File: src/rtl/dmem_pkg.sv
// Shared types and default sizes for the data-memory controller.
package dmem_pkg;

  localparam int unsigned DMEM_DWIDTH     = 16;
  localparam int unsigned DMEM_ADDR_WIDTH = 16;
  localparam int unsigned DMEM_CWIDTH     = 16;
  localparam int unsigned STATE_W         = 3;
  localparam int unsigned BYTE_W          = 8;

  typedef enum logic [STATE_W-1:0] {
    IDLE       = 3'd0,
    WR_ISSUE   = 3'd1,
    RD_ISSUE   = 3'd2,
    RD_CAPTURE = 3'd3,
    RESP       = 3'd4,
    DONE       = 3'd5
  } state_e;

endpackage

File: src/rtl/sat_counter.sv
// Event counter that sticks at all-ones instead of wrapping.
module sat_counter #(
  parameter int unsigned W = 16
) (
  input  logic         clk,
  input  logic         rst_n,
  input  logic         inc,
  output logic [W-1:0] q
);

  logic [W-1:0] cnt_q;

  always_ff @(posedge clk or negedge rst_n) begin
    if (!rst_n) begin
      cnt_q <= '0;
    end else if (inc && (cnt_q != {W{1'b1}})) begin
      cnt_q <= cnt_q + W'(1);
    end
  end

  assign q = cnt_q;

endmodule

File: src/rtl/data_mem_ctrl.sv
// Single-outstanding load/store bridge between the core and a byte-wide data RAM,
// with a sticky halt that parks the controller in a terminal dump state.
module data_mem_ctrl
  import dmem_pkg::*;
#(
  parameter int unsigned DWIDTH     = DMEM_DWIDTH,
  parameter int unsigned ADDR_WIDTH = DMEM_ADDR_WIDTH,
  parameter int unsigned CWIDTH     = DMEM_CWIDTH
) (
  input  logic                  clk,
  input  logic                  rst_n,
  input  logic                  req_valid,
  input  logic                  req_we,
  input  logic [ADDR_WIDTH-1:0] req_addr,
  input  logic [DWIDTH-1:0]     req_wdata,
  output logic                  req_ready,
  output logic                  rsp_valid,
  input  logic                  rsp_ready,
  output logic [DWIDTH-1:0]     rsp_rdata,
  input  logic                  halt,
  output logic [ADDR_WIDTH-1:0] ram_addr,
  output logic [DWIDTH-1:0]     ram_din,
  output logic                  ram_we,
  input  logic [DWIDTH-1:0]     ram_dout,
  output logic                  ram_done,
  output logic [CWIDTH-1:0]     rd_count,
  output logic [CWIDTH-1:0]     wr_count
);

  state_e                state_q, state_d;
  logic                  halt_pend_q, halt_pend_d;
  logic                  req_ready_q, req_ready_d;
  logic                  rsp_valid_q, rsp_valid_d;
  logic [DWIDTH-1:0]     rsp_rdata_q, rsp_rdata_d;
  logic [ADDR_WIDTH-1:0] ram_addr_q, ram_addr_d;
  logic [DWIDTH-1:0]     ram_din_q, ram_din_d;
  logic                  ram_we_q, ram_we_d;
  logic                  ram_done_q, ram_done_d;
  logic                  wr_inc, rd_inc;
  logic                  unused_dout_hi;

  // The RAM is byte wide; the upper dout bits carry nothing meaningful.
  assign unused_dout_hi = ^ram_dout[DWIDTH-1:BYTE_W];

  always_ff @(posedge clk or negedge rst_n) begin
    if (!rst_n) begin
      state_q     <= IDLE;
      halt_pend_q <= 1'b0;
      req_ready_q <= 1'b0;
      rsp_valid_q <= 1'b0;
      rsp_rdata_q <= '0;
      ram_addr_q  <= '0;
      ram_din_q   <= '0;
      ram_we_q    <= 1'b0;
      ram_done_q  <= 1'b0;
    end else begin
      state_q     <= state_d;
      halt_pend_q <= halt_pend_d;
      req_ready_q <= req_ready_d;
      rsp_valid_q <= rsp_valid_d;
      rsp_rdata_q <= rsp_rdata_d;
      ram_addr_q  <= ram_addr_d;
      ram_din_q   <= ram_din_d;
      ram_we_q    <= ram_we_d;
      ram_done_q  <= ram_done_d;
    end
  end

  always_comb begin
    state_d     = state_q;
    halt_pend_d = halt_pend_q | halt;
    req_ready_d = 1'b0;
    rsp_valid_d = rsp_valid_q;
    rsp_rdata_d = rsp_rdata_q;
    ram_addr_d  = ram_addr_q;
    ram_din_d   = ram_din_q;
    ram_we_d    = 1'b0;
    ram_done_d  = ram_done_q;
    wr_inc      = 1'b0;
    rd_inc      = 1'b0;

    case (state_q)
      IDLE: begin
        // A request seen together with a fresh halt is still taken; halt retires after it.
        if (halt_pend_q) begin
          state_d = DONE;
        end else if (req_valid && req_ready_q) begin
          ram_addr_d = req_addr;
          ram_din_d  = req_wdata;
          ram_we_d   = req_we;
          state_d    = req_we ? WR_ISSUE : RD_ISSUE;
        end else if (halt) begin
          state_d = DONE;
        end
      end
      WR_ISSUE: begin
        wr_inc  = 1'b1;
        state_d = halt_pend_d ? DONE : IDLE;
      end
      RD_ISSUE: begin
        state_d = RD_CAPTURE;
      end
      RD_CAPTURE: begin
        rsp_rdata_d = DWIDTH'(ram_dout[BYTE_W-1:0]);
        rsp_valid_d = 1'b1;
        state_d     = RESP;
      end
      RESP: begin
        if (rsp_ready) begin
          rsp_valid_d = 1'b0;
          rd_inc      = 1'b1;
          state_d     = halt_pend_d ? DONE : IDLE;
        end
      end
      DONE: begin
        state_d = DONE;
      end
      default: begin
        state_d = IDLE;
      end
    endcase

    if (state_d == DONE) begin
      ram_done_d  = 1'b1;
      rsp_valid_d = 1'b0;
    end
    req_ready_d = (state_d == IDLE);
  end

  sat_counter #(.W(CWIDTH)) u_wr_cnt (
    .clk   (clk),
    .rst_n (rst_n),
    .inc   (wr_inc),
    .q     (wr_count)
  );

  sat_counter #(.W(CWIDTH)) u_rd_cnt (
    .clk   (clk),
    .rst_n (rst_n),
    .inc   (rd_inc),
    .q     (rd_count)
  );

  assign req_ready = req_ready_q;
  assign rsp_valid = rsp_valid_q;
  assign rsp_rdata = rsp_rdata_q;
  assign ram_addr  = ram_addr_q;
  assign ram_din   = ram_din_q;
  assign ram_we    = ram_we_q;
  assign ram_done  = ram_done_q;

endmodule

File: config.mk
export PLATFORM = asap7
export DESIGN_NAME = data_mem_ctrl
export DESIGN_NICKNAME = d
export VERILOG_FILES = /design/src/rtl/dmem_pkg.sv /design/src/rtl/sat_counter.sv /design/src/rtl/data_mem_ctrl.sv
export SDC_FILE = /design/constraint.sdc
export NUM_CORES = 1
export LEC_CHECK = 0
export ABC_AREA = 1
export BUFFER_PORTS_ARGS = -buffer_cell BUFx2_ASAP7_75t_R
export CAP_MARGIN = 20
export CORE_MARGIN = 3
export CORE_UTILIZATION = 50
export CORNER = WC
export CTS_CLUSTER_DIAMETER = 25
export DETAILED_ROUTE_END_ITERATION = 12
export PLACE_DENSITY = 0.77
export SYNTH_ARGS = -nofsm -noshare
export SYNTH_HDL_FRONTEND = slang
export SYNTH_HIERARCHICAL = 1
export SYNTH_MINIMUM_KEEP_SIZE = 0
export SYNTH_SLANG_ARGS = --single-unit
File: constraint.sdc
# times in ps, capacitances in fF
create_clock -name clk -period 1190 [get_ports clk]
set_clock_uncertainty 20 [all_clocks]
set_input_delay 59.5 -clock clk [delete_from_list [all_inputs] [get_ports clk]]
set_output_delay 59.5 -clock clk [all_outputs]
set_load 5 [all_outputs]
File: asap7_excerpts/config.mk
# Some lines of asap7/config.mk
# The design's config.mk overrides what is set with ?=.
export DONT_USE_CELLS          = *x1p*_ASAP7* *xp*_ASAP7*
export DONT_USE_CELLS          += SDF* ICG*
export PLACE_DENSITY ?= 0.60
export MIN_ROUTING_LAYER       ?= M2
export MIN_CLK_ROUTING_LAYER   ?= M4
export MAX_ROUTING_LAYER       ?= M7
File: asap7_excerpts/tech.lef
# Some lines of asap7/lef/asap7_tech_1x_201209.lef
LAYER M1
  TYPE ROUTING ;
  DIRECTION VERTICAL ;
  PITCH 0.036 ;
  WIDTH 0.018 ;
END M1
LAYER M2
  TYPE ROUTING ;
  DIRECTION HORIZONTAL ;
  WIDTH 0.018 ;
  PITCH 0.045 0.036 ;
END M2
LAYER M3
  TYPE ROUTING ;
  DIRECTION VERTICAL ;
  PITCH 0.036 ;
  WIDTH 0.018 ;
END M3
LAYER M4
  TYPE ROUTING ;
  DIRECTION HORIZONTAL ;
  PITCH 0.048 ;
  WIDTH 0.024 ;
END M4
LAYER M5
  TYPE ROUTING ;
  DIRECTION VERTICAL ;
  PITCH 0.048 ;
  WIDTH 0.024 ;
END M5
LAYER M6
  TYPE ROUTING ;
  DIRECTION HORIZONTAL ;
  PITCH 0.064 ;
  WIDTH 0.032 ;
END M6
LAYER M7
  TYPE ROUTING ;
  DIRECTION VERTICAL ;
  PITCH 0.064 ;
  WIDTH 0.032 ;
  TYPE ROUTING ;
  DIRECTION VERTICAL ;
END M7
# Some lines of asap7/lef/asap7sc7p5t_28_R_1x_220121a.lef
SITE asap7sc7p5t
  CLASS CORE ;
  SIZE 0.054 BY 0.270 ;
END asap7sc7p5t
File: asap7_excerpts/setRC.tcl
# Some lines of asap7/setRC.tcl
# Resistance in kohm and capacitance in fF, per um of wire. Final timing uses extracted values instead.
set_layer_rc -layer M2 -resistance 4.62311E-02 -capacitance 1.84542E-01
set_layer_rc -layer M3 -resistance 3.63251E-02 -capacitance 1.53955E-01
set_layer_rc -layer M4 -resistance 2.03083E-02 -capacitance 1.89434E-01
set_layer_rc -layer M5 -resistance 1.93005E-02 -capacitance 1.71593E-01
set_layer_rc -layer M6 -resistance 1.18619E-02 -capacitance 1.76146E-01
set_layer_rc -layer M7 -resistance 1.25311E-02 -capacitance 1.47030E-01
set_wire_rc -signal -resistance 3.23151E-02 -capacitance 1.73323E-01
set_wire_rc -clock -resistance 5.13971E-02 -capacitance 1.44549E-01
File: asap7_excerpts/cells.lib
/* Excerpt of the cell library that the flow read, with its values unchanged. It holds, for a
   selection of cell families, the type with the most total area after synthesis (run 1). Some cells
   of the worst setup path after synthesis (run 1) are included. Delay tables are given for some
   arcs of that path. Units and nominal conditions, the same in each file, are given once.
   Everything else is left out. */
/* asap7/lib/NLDM/asap7sc7p5t_INVBUF_RVT_SS_nldm_220122.lib.gz */
library (asap7sc7p5t_INVBUF_RVT_SS_nldm_211120) {
  delay_model : table_lookup;
  capacitive_load_unit (1,ff);
  leakage_power_unit : "1pW";
  time_unit : "1ps";
  voltage_unit : "1V";
  input_threshold_pct_fall : 50;
  input_threshold_pct_rise : 50;
  nom_temperature : 100;
  nom_voltage : 0.63;
  output_threshold_pct_fall : 50;
  output_threshold_pct_rise : 50;
  slew_lower_threshold_pct_fall : 10;
  slew_lower_threshold_pct_rise : 10;
  slew_upper_threshold_pct_fall : 90;
  slew_upper_threshold_pct_rise : 90;
  operating_conditions (PVT_0P63V_100C) {
    process : 1;
    temperature : 100;
    voltage : 0.63;
  }
  cell (INVx1_ASAP7_75t_R) {
    area : 0.04374;
    leakage_power () {
      value : 707.158;
    }
    pin (Y) {
      direction : output;
      function : "!A";
    }
    pin (A) {
      direction : input;
      capacitance : 0.578766;
    }
  }
}
/* asap7/lib/NLDM/asap7sc7p5t_SEQ_RVT_SS_nldm_220123.lib */
library (asap7sc7p5t_SEQ_RVT_SS_nldm_220123) {
  cell (DFFASRHQNx1_ASAP7_75t_R) {
    area : 0.37908;
    leakage_power () {
      value : 4004.39;
    }
    pin (QN) {
      direction : output;
      function : "IQN";
    }
    pin (CLK) {
      direction : input;
      capacitance : 0.433982;
    }
    pin (D) {
      direction : input;
      capacitance : 0.527811;
    }
    pin (RESETN) {
      direction : input;
      capacitance : 0.704025;
    }
    pin (SETN) {
      direction : input;
      capacitance : 1.02641;
    }
    ff (IQN,IQNN) {
      clear : "!SETN";
      clocked_on : "CLK";
      next_state : "!D";
      preset : "!RESETN";
    }
  }
}
/* asap7/lib/NLDM/asap7sc7p5t_SIMPLE_RVT_SS_nldm_211120.lib.gz */
library (asap7sc7p5t_SIMPLE_RVT_SS_nldm_211120) {
  lu_table_template (delay_template_7x7_x1) {
    variable_1 : input_net_transition;
    variable_2 : total_output_net_capacitance;
  }
  cell (AND2x2_ASAP7_75t_R) {
    area : 0.08748;
    pin (Y) {
      direction : output;
      function : "(A * B)";
      timing () {
        related_pin : "B";
        timing_sense : positive_unate;
        timing_type : combinational;
        cell_fall (delay_template_7x7_x1) {
          index_1 ("5, 10, 20, 40, 80, 160, 320");
          index_2 ("1.44, 2.88, 5.76, 11.52, 23.04, 46.08, 92.16");
          values ( \
            "28.4799, 33.1928, 41.1152, 55.6228, 83.7529, 139.663, 251.243", \
            "30.1334, 34.8366, 42.7967, 57.3146, 85.4659, 141.352, 252.937", \
            "33.7086, 38.4094, 46.3877, 60.9097, 89.1309, 145.002, 256.54", \
            "40.9098, 45.5245, 53.4123, 67.8477, 96.0312, 151.862, 263.44", \
            "52.0512, 57.0897, 65.2995, 79.9126, 107.983, 163.351, 274.894", \
            "67.3305, 72.7524, 81.4372, 96.4364, 124.595, 180.207, 290.629", \
            "87.5312, 93.6967, 103.125, 118.586, 147.11, 203.057, 314.595" \
          );
        }
      }
    }
    pin (A) {
      direction : input;
      capacitance : 0.447496;
    }
    pin (B) {
      direction : input;
      capacitance : 0.490388;
    }
  }
  cell (NAND2x1_ASAP7_75t_R) {
    area : 0.08748;
    leakage_power () {
      value : 1019.9;
    }
    pin (Y) {
      direction : output;
      function : "(!A) + (!B)";
      timing () {
        related_pin : "B";
        timing_sense : negative_unate;
        timing_type : combinational;
        cell_rise (delay_template_7x7_x1) {
          index_1 ("5, 10, 20, 40, 80, 160, 320");
          index_2 ("0.72, 1.44, 2.88, 5.76, 11.52, 23.04, 46.08");
          values ( \
            "12.3744, 17.2705, 26.6898, 45.2205, 82.0822, 155.694, 302.851", \
            "13.9611, 18.9133, 28.3629, 46.9443, 83.8282, 157.491, 304.64", \
            "17.548, 22.3197, 31.8669, 50.5575, 87.4359, 161.049, 308.168", \
            "23.1055, 29.3877, 39.2225, 57.8283, 94.6082, 168.332, 315.63", \
            "30.7731, 39.3122, 52.6255, 72.7843, 109.539, 182.741, 330.503", \
            "41.2719, 53.0757, 71.5333, 99.1841, 140.36, 213.306, 360.3", \
            "56.4957, 71.9807, 96.7436, 134.789, 192.036, 275.345, 422.132" \
          );
        }
      }
    }
    pin (A) {
      direction : input;
      capacitance : 0.924899;
    }
    pin (B) {
      direction : input;
      capacitance : 0.924444;
    }
  }
  cell (NOR2x1_ASAP7_75t_R) {
    area : 0.08748;
    leakage_power () {
      value : 1352.53;
    }
    pin (Y) {
      direction : output;
      function : "(!A * !B)";
      timing () {
        related_pin : "A";
        timing_sense : negative_unate;
        timing_type : combinational;
        cell_fall (delay_template_7x7_x1) {
          index_1 ("5, 10, 20, 40, 80, 160, 320");
          index_2 ("0.72, 1.44, 2.88, 5.76, 11.52, 23.04, 46.08");
          values ( \
            "12.0386, 15.6286, 22.8026, 36.8278, 64.767, 120.513, 231.886", \
            "13.7228, 17.4208, 24.5666, 38.6405, 66.4963, 122.243, 233.643", \
            "17.4058, 21.118, 28.2535, 42.3532, 70.3399, 125.952, 237.205", \
            "23.6587, 28.3449, 35.9602, 49.8647, 77.89, 133.478, 244.721", \
            "32.5823, 38.8807, 49.1963, 65.5221, 93.3472, 148.663, 259.699", \
            "45.3184, 54.0087, 68.5181, 90.6727, 124.382, 180.645, 290.304", \
            "63.9678, 75.7201, 95.4401, 126.185, 173.026, 242.659, 353.637" \
          );
        }
      }
    }
    pin (A) {
      direction : input;
      capacitance : 0.940205;
    }
    pin (B) {
      direction : input;
      capacitance : 0.955654;
    }
  }
  cell (XOR2x2_ASAP7_75t_R) {
    area : 0.16038;
    leakage_power () {
      value : 3291.53;
    }
    pin (Y) {
      direction : output;
      function : "(A * !B) + (!A * B)";
    }
    pin (A) {
      direction : input;
      capacitance : 0.847255;
    }
    pin (B) {
      direction : input;
      capacitance : 0.901156;
    }
  }
}
## Use of the excerpt's cells after synthesis (run 1)

Instances and area:

| cell | count | area of all instances (µm²) |
|---|---|---|
| DFFASRHQNx1 | 80 | 30.326 |
| NAND2x1 | 76 | 6.648 |
| XOR2x2 | 26 | 4.170 |
| INVx1 | 91 | 3.980 |
| NOR2x1 | 41 | 3.587 |
| AND2x2 | 4 | 0.350 |
| other types (19) | 164 | 18.823 |
| total | 482 | 67.884 |

## Slew, load and delay along the worst setup path after synthesis (run 1)

No wires, ideal clock.

- Path kind: flip-flop to flip-flop
- Launch clock arrival: 0.0 ps

Arcs:

| cell | timing arc | edge in and out | input transition (ps) | fanout | load (fF) | arc delay (ps) |
|---|---|---|---|---|---|---|
| DFFASRHQNx1 | CLK to QN | rise to rise | 0.0 | 4 | 4.05 | 104.2 |
| BUFx2 | A to Y | rise to rise | 77.9 | 10 | 6.12 | 62.8 |
| NOR2x1 | A to Y | rise to fall | 50.0 | 3 | 2.83 | 38.9 |
| AND2x2 | B to Y | fall to fall | 42.5 | 4 | 3.22 | 47.2 |
| NAND3x1 | C to Y | fall to rise | 24.1 | 4 | 3.95 | 48.7 |
| NOR2x1 | B to Y | rise to fall | 81.0 | 3 | 2.71 | 45.3 |
| NAND2x1 | B to Y | fall to rise | 48.7 | 1 | 0.87 | 26.2 |
| OAI21x1 | A2 to Y | rise to fall | 28.8 | 1 | 0.89 | 17.5 |
| NAND2x1 | A to Y | fall to rise | 34.7 | 1 | 0.53 | 23.8 |

- Arrival time: 414.7 ps
- Data required time: 1132.9 ps
- Setup slack: 718.2 ps

==> results.cfg, run 1 <==
[placement]
place.gp.congestion = 0.541
io_buffers = 121
dpl.hpwl_um = 1210

[route]
drt-wirelength-per-cell_um = 1.83
drt-pass1-iter-count = 3
routed_wl_um = 1560
via_per_inst = 5.76
vias = 4886
drc_errors = 0
drt_iter0_markers = 80
final_antenna_net_count = 0

[synth]
syn_inst = 482
yosysUniqueCellTypes = 25
synth-seq-cells = 80
synthArstFlopShare = 1.00
synth.avg_cell_area_um2 = 0.141
yosys_warnings = 34
synth_area_leader_cell = DFFASRHQNx1
syn-cell-area_um2 = 67.9
synth_ff_type = DFFASRHQNx1
synth_top_cell_area_share = 0.447
synth.area.top_cells = DFFASRHQNx1 (45%), NAND2x1 (9.8%), XOR2x2 (6.1%)
ys_seq_area_frac = 0.447

[setup_path]
crit_fanout = 39
crit_path_end_kind = flip-flop
startpoint_type = flip-flop
critPathArrivalTime_ps = 730
worst-path-buf-inv = 2
critical_path.max_stage_delay_ps = 167
cpMaxStageDelayCell = DFFASRHQNx1
crit_type = flip-flop to flip-flop
path_delay_family = buffers and inverters
path_cells = INVx1 > NOR2x2 > NAND3x2 > BUFx2 > OA21x2
cp.required_ps = 1235

[pwr]
power_leakage_nw = 1000
ir_drop_uv = 536
power_w = 0.0000937
powerDensity_nw_per_um2 = 1060

[floorplan]
dieArea_um2 = 312
core_um2 = 132
rows = 42
start_util = 0.516
design.portCount = 138
die_h_um = 17.7
die_w_um = 17.7

[timing]
setup_viol = 0
hold_viol = 0
clock.fmax_mhz = 1460
fin_crit_sh = 0.575
rsz0062_at_grt = false
period_needed_ps = 684
tns_ps = 0
drv_slew = 0
worstMarginPinSlew_ps = 256
max_slew_margin = 0.200

[clock_tree]
clk_pin_slew_ps = 37
cts-root-buf = BUFx4
clockBufferDepth = 2
clk_latency_ps = 93
postCtsSetupBuffers = 0
cts_sinks = 80
cts_tree = built
hold_buffers = 78
cts_made_buffers = 9
h-tree-depth = 3

[global_routing]
grt_max_degree = 42
first_global_vias = 4797
overflow = 0
grt_pass1_wl_um = 2450
grt_usage = 0.0625

[layout]
drive_gt1_frac = 0.416
n_antenna_cell = 0
finalNetCount = 814
area_growth_pct = 30.8

[status]
outcome = complete, no violations

[worst_hold_path]
min_path_type = input port to flip-flop

[job]
maxCapViolCount = 0
==> report_power, final <==
group	switching, W	internal [W]
logic	0.00000499	0.00000423
clock network	0.0000218	0.0000175
registers	0	0.0000442
==> cell type report <==
type	count	area, um2
well taps	84	2.45
tie cells	88	3.85
inverters	100	4.56
clock buffers	12	1.37
flip-flops and latches	80	30.3
clock inverters	4	0.321
multi-input cells	280	31.2
repair buffers	201	14.8
fillers	656	42.9
==> cells by family (layout without fill, tap and decap cells) <==
logic type	Yosys count	count (layout)	share of synthesized area
DFF	80	80	0.447
xor gates and xnor gates	26	26	0.0614
other	4	88	0.00258
and+or+nand+nor	180	180	0.282
AOI/OAI and AO/OA	74	74	0.116
buffers and inverters	118	317	0.0915
==> layout by cell type (no fill, tap or decap), drive strengths merged <==
cell,n
AND2,4
AND3,15
AO21,10
AOI21,7
AOI22,1
BUF,213
DFFASRHQN,80
INV,104
NAND2,86
NAND3,14
NOR2,56
NOR3,5
OA21,33
OAI21,23
TIEHI,80
TIELO,8
XOR2,26
==> tightest hold or removal path, cell delays in order <==
cell     delay, ps
BUFx2           24
BUFx2           28
INVx2           16
NAND2x2         18
==> layer usage <==
| metal | vias to the layer above | routed length, um | global-route usage |
|---|---|---|---|
| M7 | - | 0 | 0 |
| M6 | 0 | 0 | 0 |
| M5 | 2 | 110 | 0.0283 |
| M4 | 93 | 235 | 0.0461 |
| M3 | 260 | 764 | 0.127 |
| M2 | 2631 | 445 | 0.105 |
| M1 | 1900 | - | - |
==> synthesized netlist by cell type, types with 10 or more instances <==
master and number:
OAI21x1 23, BUFx2 11, NAND2x1 76, OA21x2 33
INVx1 91, NOR2x1 41, DFFASRHQNx1 80, NOR2x2 15
XOR2x2 26, NAND3x1 11, NAND2x2 10, AO21x1 10
AND3x1 15
==> sequential cells by signal, indices dropped and copies added (netlist names) <==
signal and flops:
halt_pend_q 1, ram_addr 16, ram_din 16, ram_done 1, ram_we 1, req_ready 1, rsp_rdata 8, rsp_valid 1
state_q 3, u_rd_cnt/q 16, u_wr_cnt/q 16
==> through the flow <==
step | hold slack (ps) | instances | setup slack (ps) | utilization | cell area [um2]
after floorplan | 11.3 | 566 | 718 | - | 71.6
after global placement | 61.6 | 755 | 534 | 0.618 | 81.4
after detailed placement | 63.8 | 755 | 522 | 0.618 | 81.4
after CTS | 3.52 | 849 | 518 | 0.675 | 88.8
after global routing | 2.31 | 849 | 483 | 0.675 | 88.8
final | 8.01 | 849 | 506 | 0.675 | 88.8
==> final timing paths <==
| path | startpoint | endpoint | slack (ps) | cells past startpoint |
|---|---|---|---|---|
| worst min-delay path | halt | halt_pend_q | 8 | 4 |
| min in group asynchronous | rst_n | u_rd_cnt/q[13] | 13 | 4 |
| worst min register to register | ram_done | ram_done | 61 | 1 |
| worst max-delay path | state_q[2] | ram_addr[3] | 506 | 5 |
| worst max register to register | state_q[2] | ram_addr[3] | 506 | 5 |
| max in group asynchronous | rst_n | u_rd_cnt/q[11] | 1050 | 4 |
(Power assumes the default switching activity.)
==> run 2, diff against run 1 <==
Settings changed: ABC_AREA 1 to 0, CORE_UTILIZATION 50 to 47, PLACE_DENSITY 0.77 to 0.78.
Clock period 1190 ps to 605 ps, I/O delays scaled along.
==> results.cfg, run 2 <==
[layout]
ff_latch_area_um2 = 30.3
finalNetCount = 734
nFillCells = 553
layout_common_cells = BUFx2 (216), INVx1 (88), DFFASRHQNx1 (80), TIEHIx1 (80), AO21x1 (43)
multi_input_area_um2 = 20.3
layout_commonest_cell = BUFx2
n_antenna_cell = 0
area_growth_pct = 38.2
drive_gt1_frac = 0.403
finalInstanceArea_um2 = 78.1

[floorplan]
dieArea_um2 = 288
rows = 39
core_um2 = 115
die_h_um = 17.0
design.portCount = 138
die_w_um = 17.0
start_util = 0.492

[route]
drc_errors = 0
drt_iter0_markers = 135
wl_m3_um = 726
wl_m4_um = 253
routed.top_layer = M5
drt-wirelength-per-cell_um = 2.02
drt-pass1-iter-count = 4
vias = 4598
via_per_inst = 6.04
final_antenna_net_count = 0
drt-m2-wl_um = 441
routed_wl_um = 1540

[pwr]
p_seq_frac = 0.442
intPower_w = 0.000107
ir_drop_uv = 1240
swShare = 0.315
powerDensity_nw_per_um2 = 2010
pwr-share-comb = 0.127
power.share.clock = 0.431
power_switching_w = 0.0000495
power_leakage_nw = 900

[synth]
synth_area_leader_cell = DFFASRHQNx1
synth_ff_type = DFFASRHQNx1
synthArstFlopShare = 1.00
synth_top_cell_area_share = 0.537
syn_inst = 389
ys_seq_area_frac = 0.537
synth_most_common_cell = INVx1
yosys_warnings = 34
synth_common_cells = INVx1 (88), DFFASRHQNx1 (80), AO21x1 (43), AND3x1 (33), OR3x1 (20)
synth.area.top_cells = DFFASRHQNx1 (54%), INVx1 (6.8%), AO21x1 (6.7%)
syn-cell-area_um2 = 56.5
yosysUniqueCellTypes = 30
synth-seq-cells = 80
synth.avg_cell_area_um2 = 0.145

[setup_path]
cp.required_ps = 647
reg2regPathDepth = 6
reg2reg_slack_ps = 80
critPathArrivalTime_ps = 567
crit_fanout = 7
worstReg2RegEnd = u_rd_cnt/q[5]
crit_start = state_q[2]
critical_path.max_stage_delay_ps = 131
startpoint_type = flip-flop
path_cells = INVx1 > AND4x1 > INVx1 > OR4x1 > OR4x1 > XNOR2x2
cpMaxStageDelayCell = DFFASRHQNx1
crit_type = flip-flop to flip-flop
crit_path_end_kind = flip-flop
rr_startpoint = state_q[2]
crit_end = u_rd_cnt/q[5]

[timing]
setup_viol = 0
period_needed_ps = 525
rsz0062_at_grt = false
whs_ps = 8.32
fin_crit_sh = 0.867
max_slew_margin = 0.429
drv_slew = 0
worstMarginPinSlew_ps = 183
clock.fmax_mhz = 1910
hold_viol = 0
setup_ws_ps = 80.2
tns_ps = 0

[placement]
dpl.hpwl_um = 1120
place_ws_ps = 87.9
place.gp.congestion = 0.545
dpl_cell_area_um2 = 69.7
io_buffers = 121

[global_routing]
grt_usage = 0.0636
first_global_vias = 4395
grt_pass1_wl_um = 2300
overflow = 0
grt_max_degree = 47

[clock_tree]
clk_pin_slew_ps = 37
clockBufferDepth = 2
cts_sinks = 80
clk_latency_ps = 92
cts_made_buffers = 9
cts-root-buf = BUFx4
cts_tree = built
h-tree-depth = 3

[worst_hold_path]
min_path_type = input port to asynchronous set/reset pin

[job]
maxCapViolCount = 0

[status]
outcome = complete, no violations
==> run 2: layout make-up <==
type / count / area share
flip-flops and latches: 80 / 0.388
multi-input cells: 194 / 0.260
repair buffers: 218 / 0.205
inverters: 89 / 0.0504
tie cells: 88 / 0.0493
well taps: 78 / 0.0291
clock buffers: 11 / 0.0149
clock inverters: 3 / 0.00299
==> run 2: logic make-up (layout without fill, tap and decap cells) <==
| logic type | Yosys count | in the layout | share of synthesized area |
|---|---|---|---|
| AO/OA/AOI/OAI | 75 | 75 | 0.131 |
| XOR/XNOR | 18 | 18 | 0.0532 |
| buffers and inverters | 111 | 321 | 0.101 |
| other | 4 | 88 | 0.00310 |
| AND/OR/NAND/NOR | 101 | 101 | 0.175 |
| flip-flops | 80 | 80 | 0.537 |
==> run 2: critical path, delay by kind of cell, from the launching register on <==
kind | cells | cell delay (ps)
XOR/XNOR | 1 | 45
AND/OR/NAND/NOR | 3 | 223
flip-flops | 1 | 131
buffers and inverters | 2 | 77
==> run 2: repair_timing <==
action                                  in CTS  in global routing
hold buffers                                93                  1
setup buffers                                0                  0
hold endpoints to repair                    91                  1
endpoints found under the setup margin       0                  0
==> run 2: power groups by stage <==
stage | sequential, W | combinational, W | clock, W
2_1_floorplan | 0.0000717 | 0.00000545 | 0
3_3_place_gp | 0.0000717 | 0.0000113 | 0
3_5_place_dp | 0.0000717 | 0.0000114 | 0
4_1_cts | 0.0000695 | 0.0000192 | 0.0000685
5_1_grt | 0.0000694 | 0.0000211 | 0.0000723
6_report | 0.0000695 | 0.0000200 | 0.0000677
==> run 2: stage by stage <==
step	power (W)	cells	utilization
after floorplan	0.0000771	473	-
after global placement	0.0000830	653	0.607
after detailed placement	0.0000831	653	0.607
after CTS	0.000157	760	0.679
after global routing	0.000163	761	0.680
final	0.000157	761	0.680
==> run 2: worst min path at each step <==
stage / from / end / slack, ps / depth (start not counted)
after floorplan: rst_n / halt_pend_q / -18 / 0
after global placement: req_we / ram_we / 44 / 2
after detailed placement: req_we / ram_we / 43 / 2
after CTS: req_wdata[4] / ram_din[4] / 0.6 / 4
after global routing: req_wdata[15] / ram_din[15] / 8 / 5
final: rst_n / u_wr_cnt/q[12] / 8 / 5
==> run 2: routing by layer <==
metal	global-route usage	vias up
M3	0.126	357
M1	-	1720
M2	0.108	2436
M6	0	0
M5	0.0312	0
M4	0.0498	85
M7	0	-
==> run 3, diff against run 2 <==
Settings changed: REMOVE_ABC_BUFFERS from default to 1.
==> results.cfg, run 3 (same netlist as run 2, synthesis figures left out) <==
[layout]
nFillCells = 570
post-route-util = 0.684
finalNetCount = 733
layout_common_cells = BUFx2 (216), INVx1 (88), DFFASRHQNx1 (80), TIEHIx1 (80), AO21x1 (43)
drive_gt1_frac = 0.404
layout_commonest_cell = BUFx2
area_growth_pct = 39.0
n_antenna_cell = 0

[floorplan]
design.portCount = 138
dieArea_um2 = 288
die_w_um = 17.0
rows = 39
start_util = 0.492
die_h_um = 17.0
core_um2 = 115

[route]
drt-m2-wl_um = 410
routed_wl_um = 1480
final_antenna_net_count = 0
drt-pass1-iter-count = 4
wl_m3_um = 667
drt_iter0_markers = 114
vias = 4555
drc_errors = 0
via_per_inst = 5.98
wl_m4_um = 293
drt-wirelength-per-cell_um = 1.94

[clock_tree]
cts_sinks = 80
clk_latency_ps = 92
cts_tree = built
clockBufferDepth = 2
cts_made_buffers = 9
cts-root-buf = BUFx4
cts-resized-gates = 0
h-tree-depth = 3
clk_pin_slew_ps = 39

[placement]
io_buffers = 121
dpl.hpwl_um = 1100
place.gp.congestion = 0.526

[status]
outcome = complete, no violations

[setup_path]
crit_fanout = 7
crit_start = state_q[2]
crit_path_end_kind = flip-flop
critPathArrivalTime_ps = 574
rr_startpoint = state_q[2]
crit_type = flip-flop to flip-flop
reg2regPathDepth = 6
reg2reg_slack_ps = 74
startpoint_type = flip-flop
cp.required_ps = 648
worstReg2RegEnd = u_rd_cnt/q[5]

[pwr]
power_leakage_nw = 911
power_w = 0.000175
ir_drop_uv = 1460
powerDensity_nw_per_um2 = 2230

[timing]
fin_crit_sh = 0.878
worstMarginPinSlew_ps = 240
tns_ps = 0
drv_slew = 0
setup_viol = 0
clock.fmax_mhz = 1880
rsz0062_at_grt = false
max_slew_margin = 0.249
period_needed_ps = 531
hold_viol = 0

[job]
maxCapViolCount = 0

[worst_hold_path]
holdPathEnd = ram_addr[11]
hold_start = req_addr[11]
min_path_type = input port to flip-flop
min_path_cells = 5

[global_routing]
first_global_vias = 4487
grt_usage = 0.0624
grt_pass1_wl_um = 2290
overflow = 0
grt_max_degree = 45
[run 3: timing repair]
action                    4_1_cts  5_1_grt
hold endpoints to repair       81        0
hold buffers                   94        0
setup buffers                   0        0
[run 3: report_power, final]
group | leakage (nW) | switching [W] | internal, W
clock network | 35.4 | 0.0000415 | 0.0000444
registers | 153 | 0 | 0.0000693
logic | 722 | 0.0000100 | 0.00000900
total | 911 | 0.0000515 | 0.000123
[run 3: area by class of cell]
cell class | count | area [um2] | share of cell area
Clock buffer | 14 | 1.78 | 0.0227
Tie cell | 88 | 3.85 | 0.0490
Clock inverter | 2 | 0.204 | 0.00260
Inverter | 89 | 3.94 | 0.0501
Tap cell | 78 | 2.27 | 0.0290
Sequential cell | 80 | 30.3 | 0.386
Multi-Input combinational cell | 194 | 20.3 | 0.258
Timing Repair Buffer | 217 | 15.9 | 0.202
[run 3: layer usage]
metal | track usage | share of wire
M7 | 0 | 0
M3 | 0.118 | 0.45
M5 | 0.0278 | 0.073
M6 | 0 | 0
M4 | 0.0558 | 0.20
M2 | 0.108 | 0.28
[run 3: worst max-delay path by stage]
stage                               end  slack (ps)
after global placement    u_rd_cnt/q[5]          93
after global routing      u_rd_cnt/q[5]          59
after detailed placement  u_rd_cnt/q[5]          80
final                     u_rd_cnt/q[5]          74
after floorplan           u_rd_cnt/q[5]         109
after CTS                 u_rd_cnt/q[5]          73
[run 3: metrics by stage]
step	instance area, um2	hold WS [ps]	instances	worst slack (ps)
after floorplan	58.4	-18.0	451	109
after global placement	69.7	43.6	652	92.9
after detailed placement	69.7	43.5	652	79.8
after CTS	78.5	8.16	762	73.5
after global routing	78.5	7.16	762	58.6
final	78.5	12.6	762	74.0
[run 3: critical path, stage by stage (launching register included)]
cell and delay (ps):
DFFASRHQNx1 133, INVx1 45, AND4x1 74, INVx1 31, OR4x1 85, OR4x1 68, XNOR2x2 46
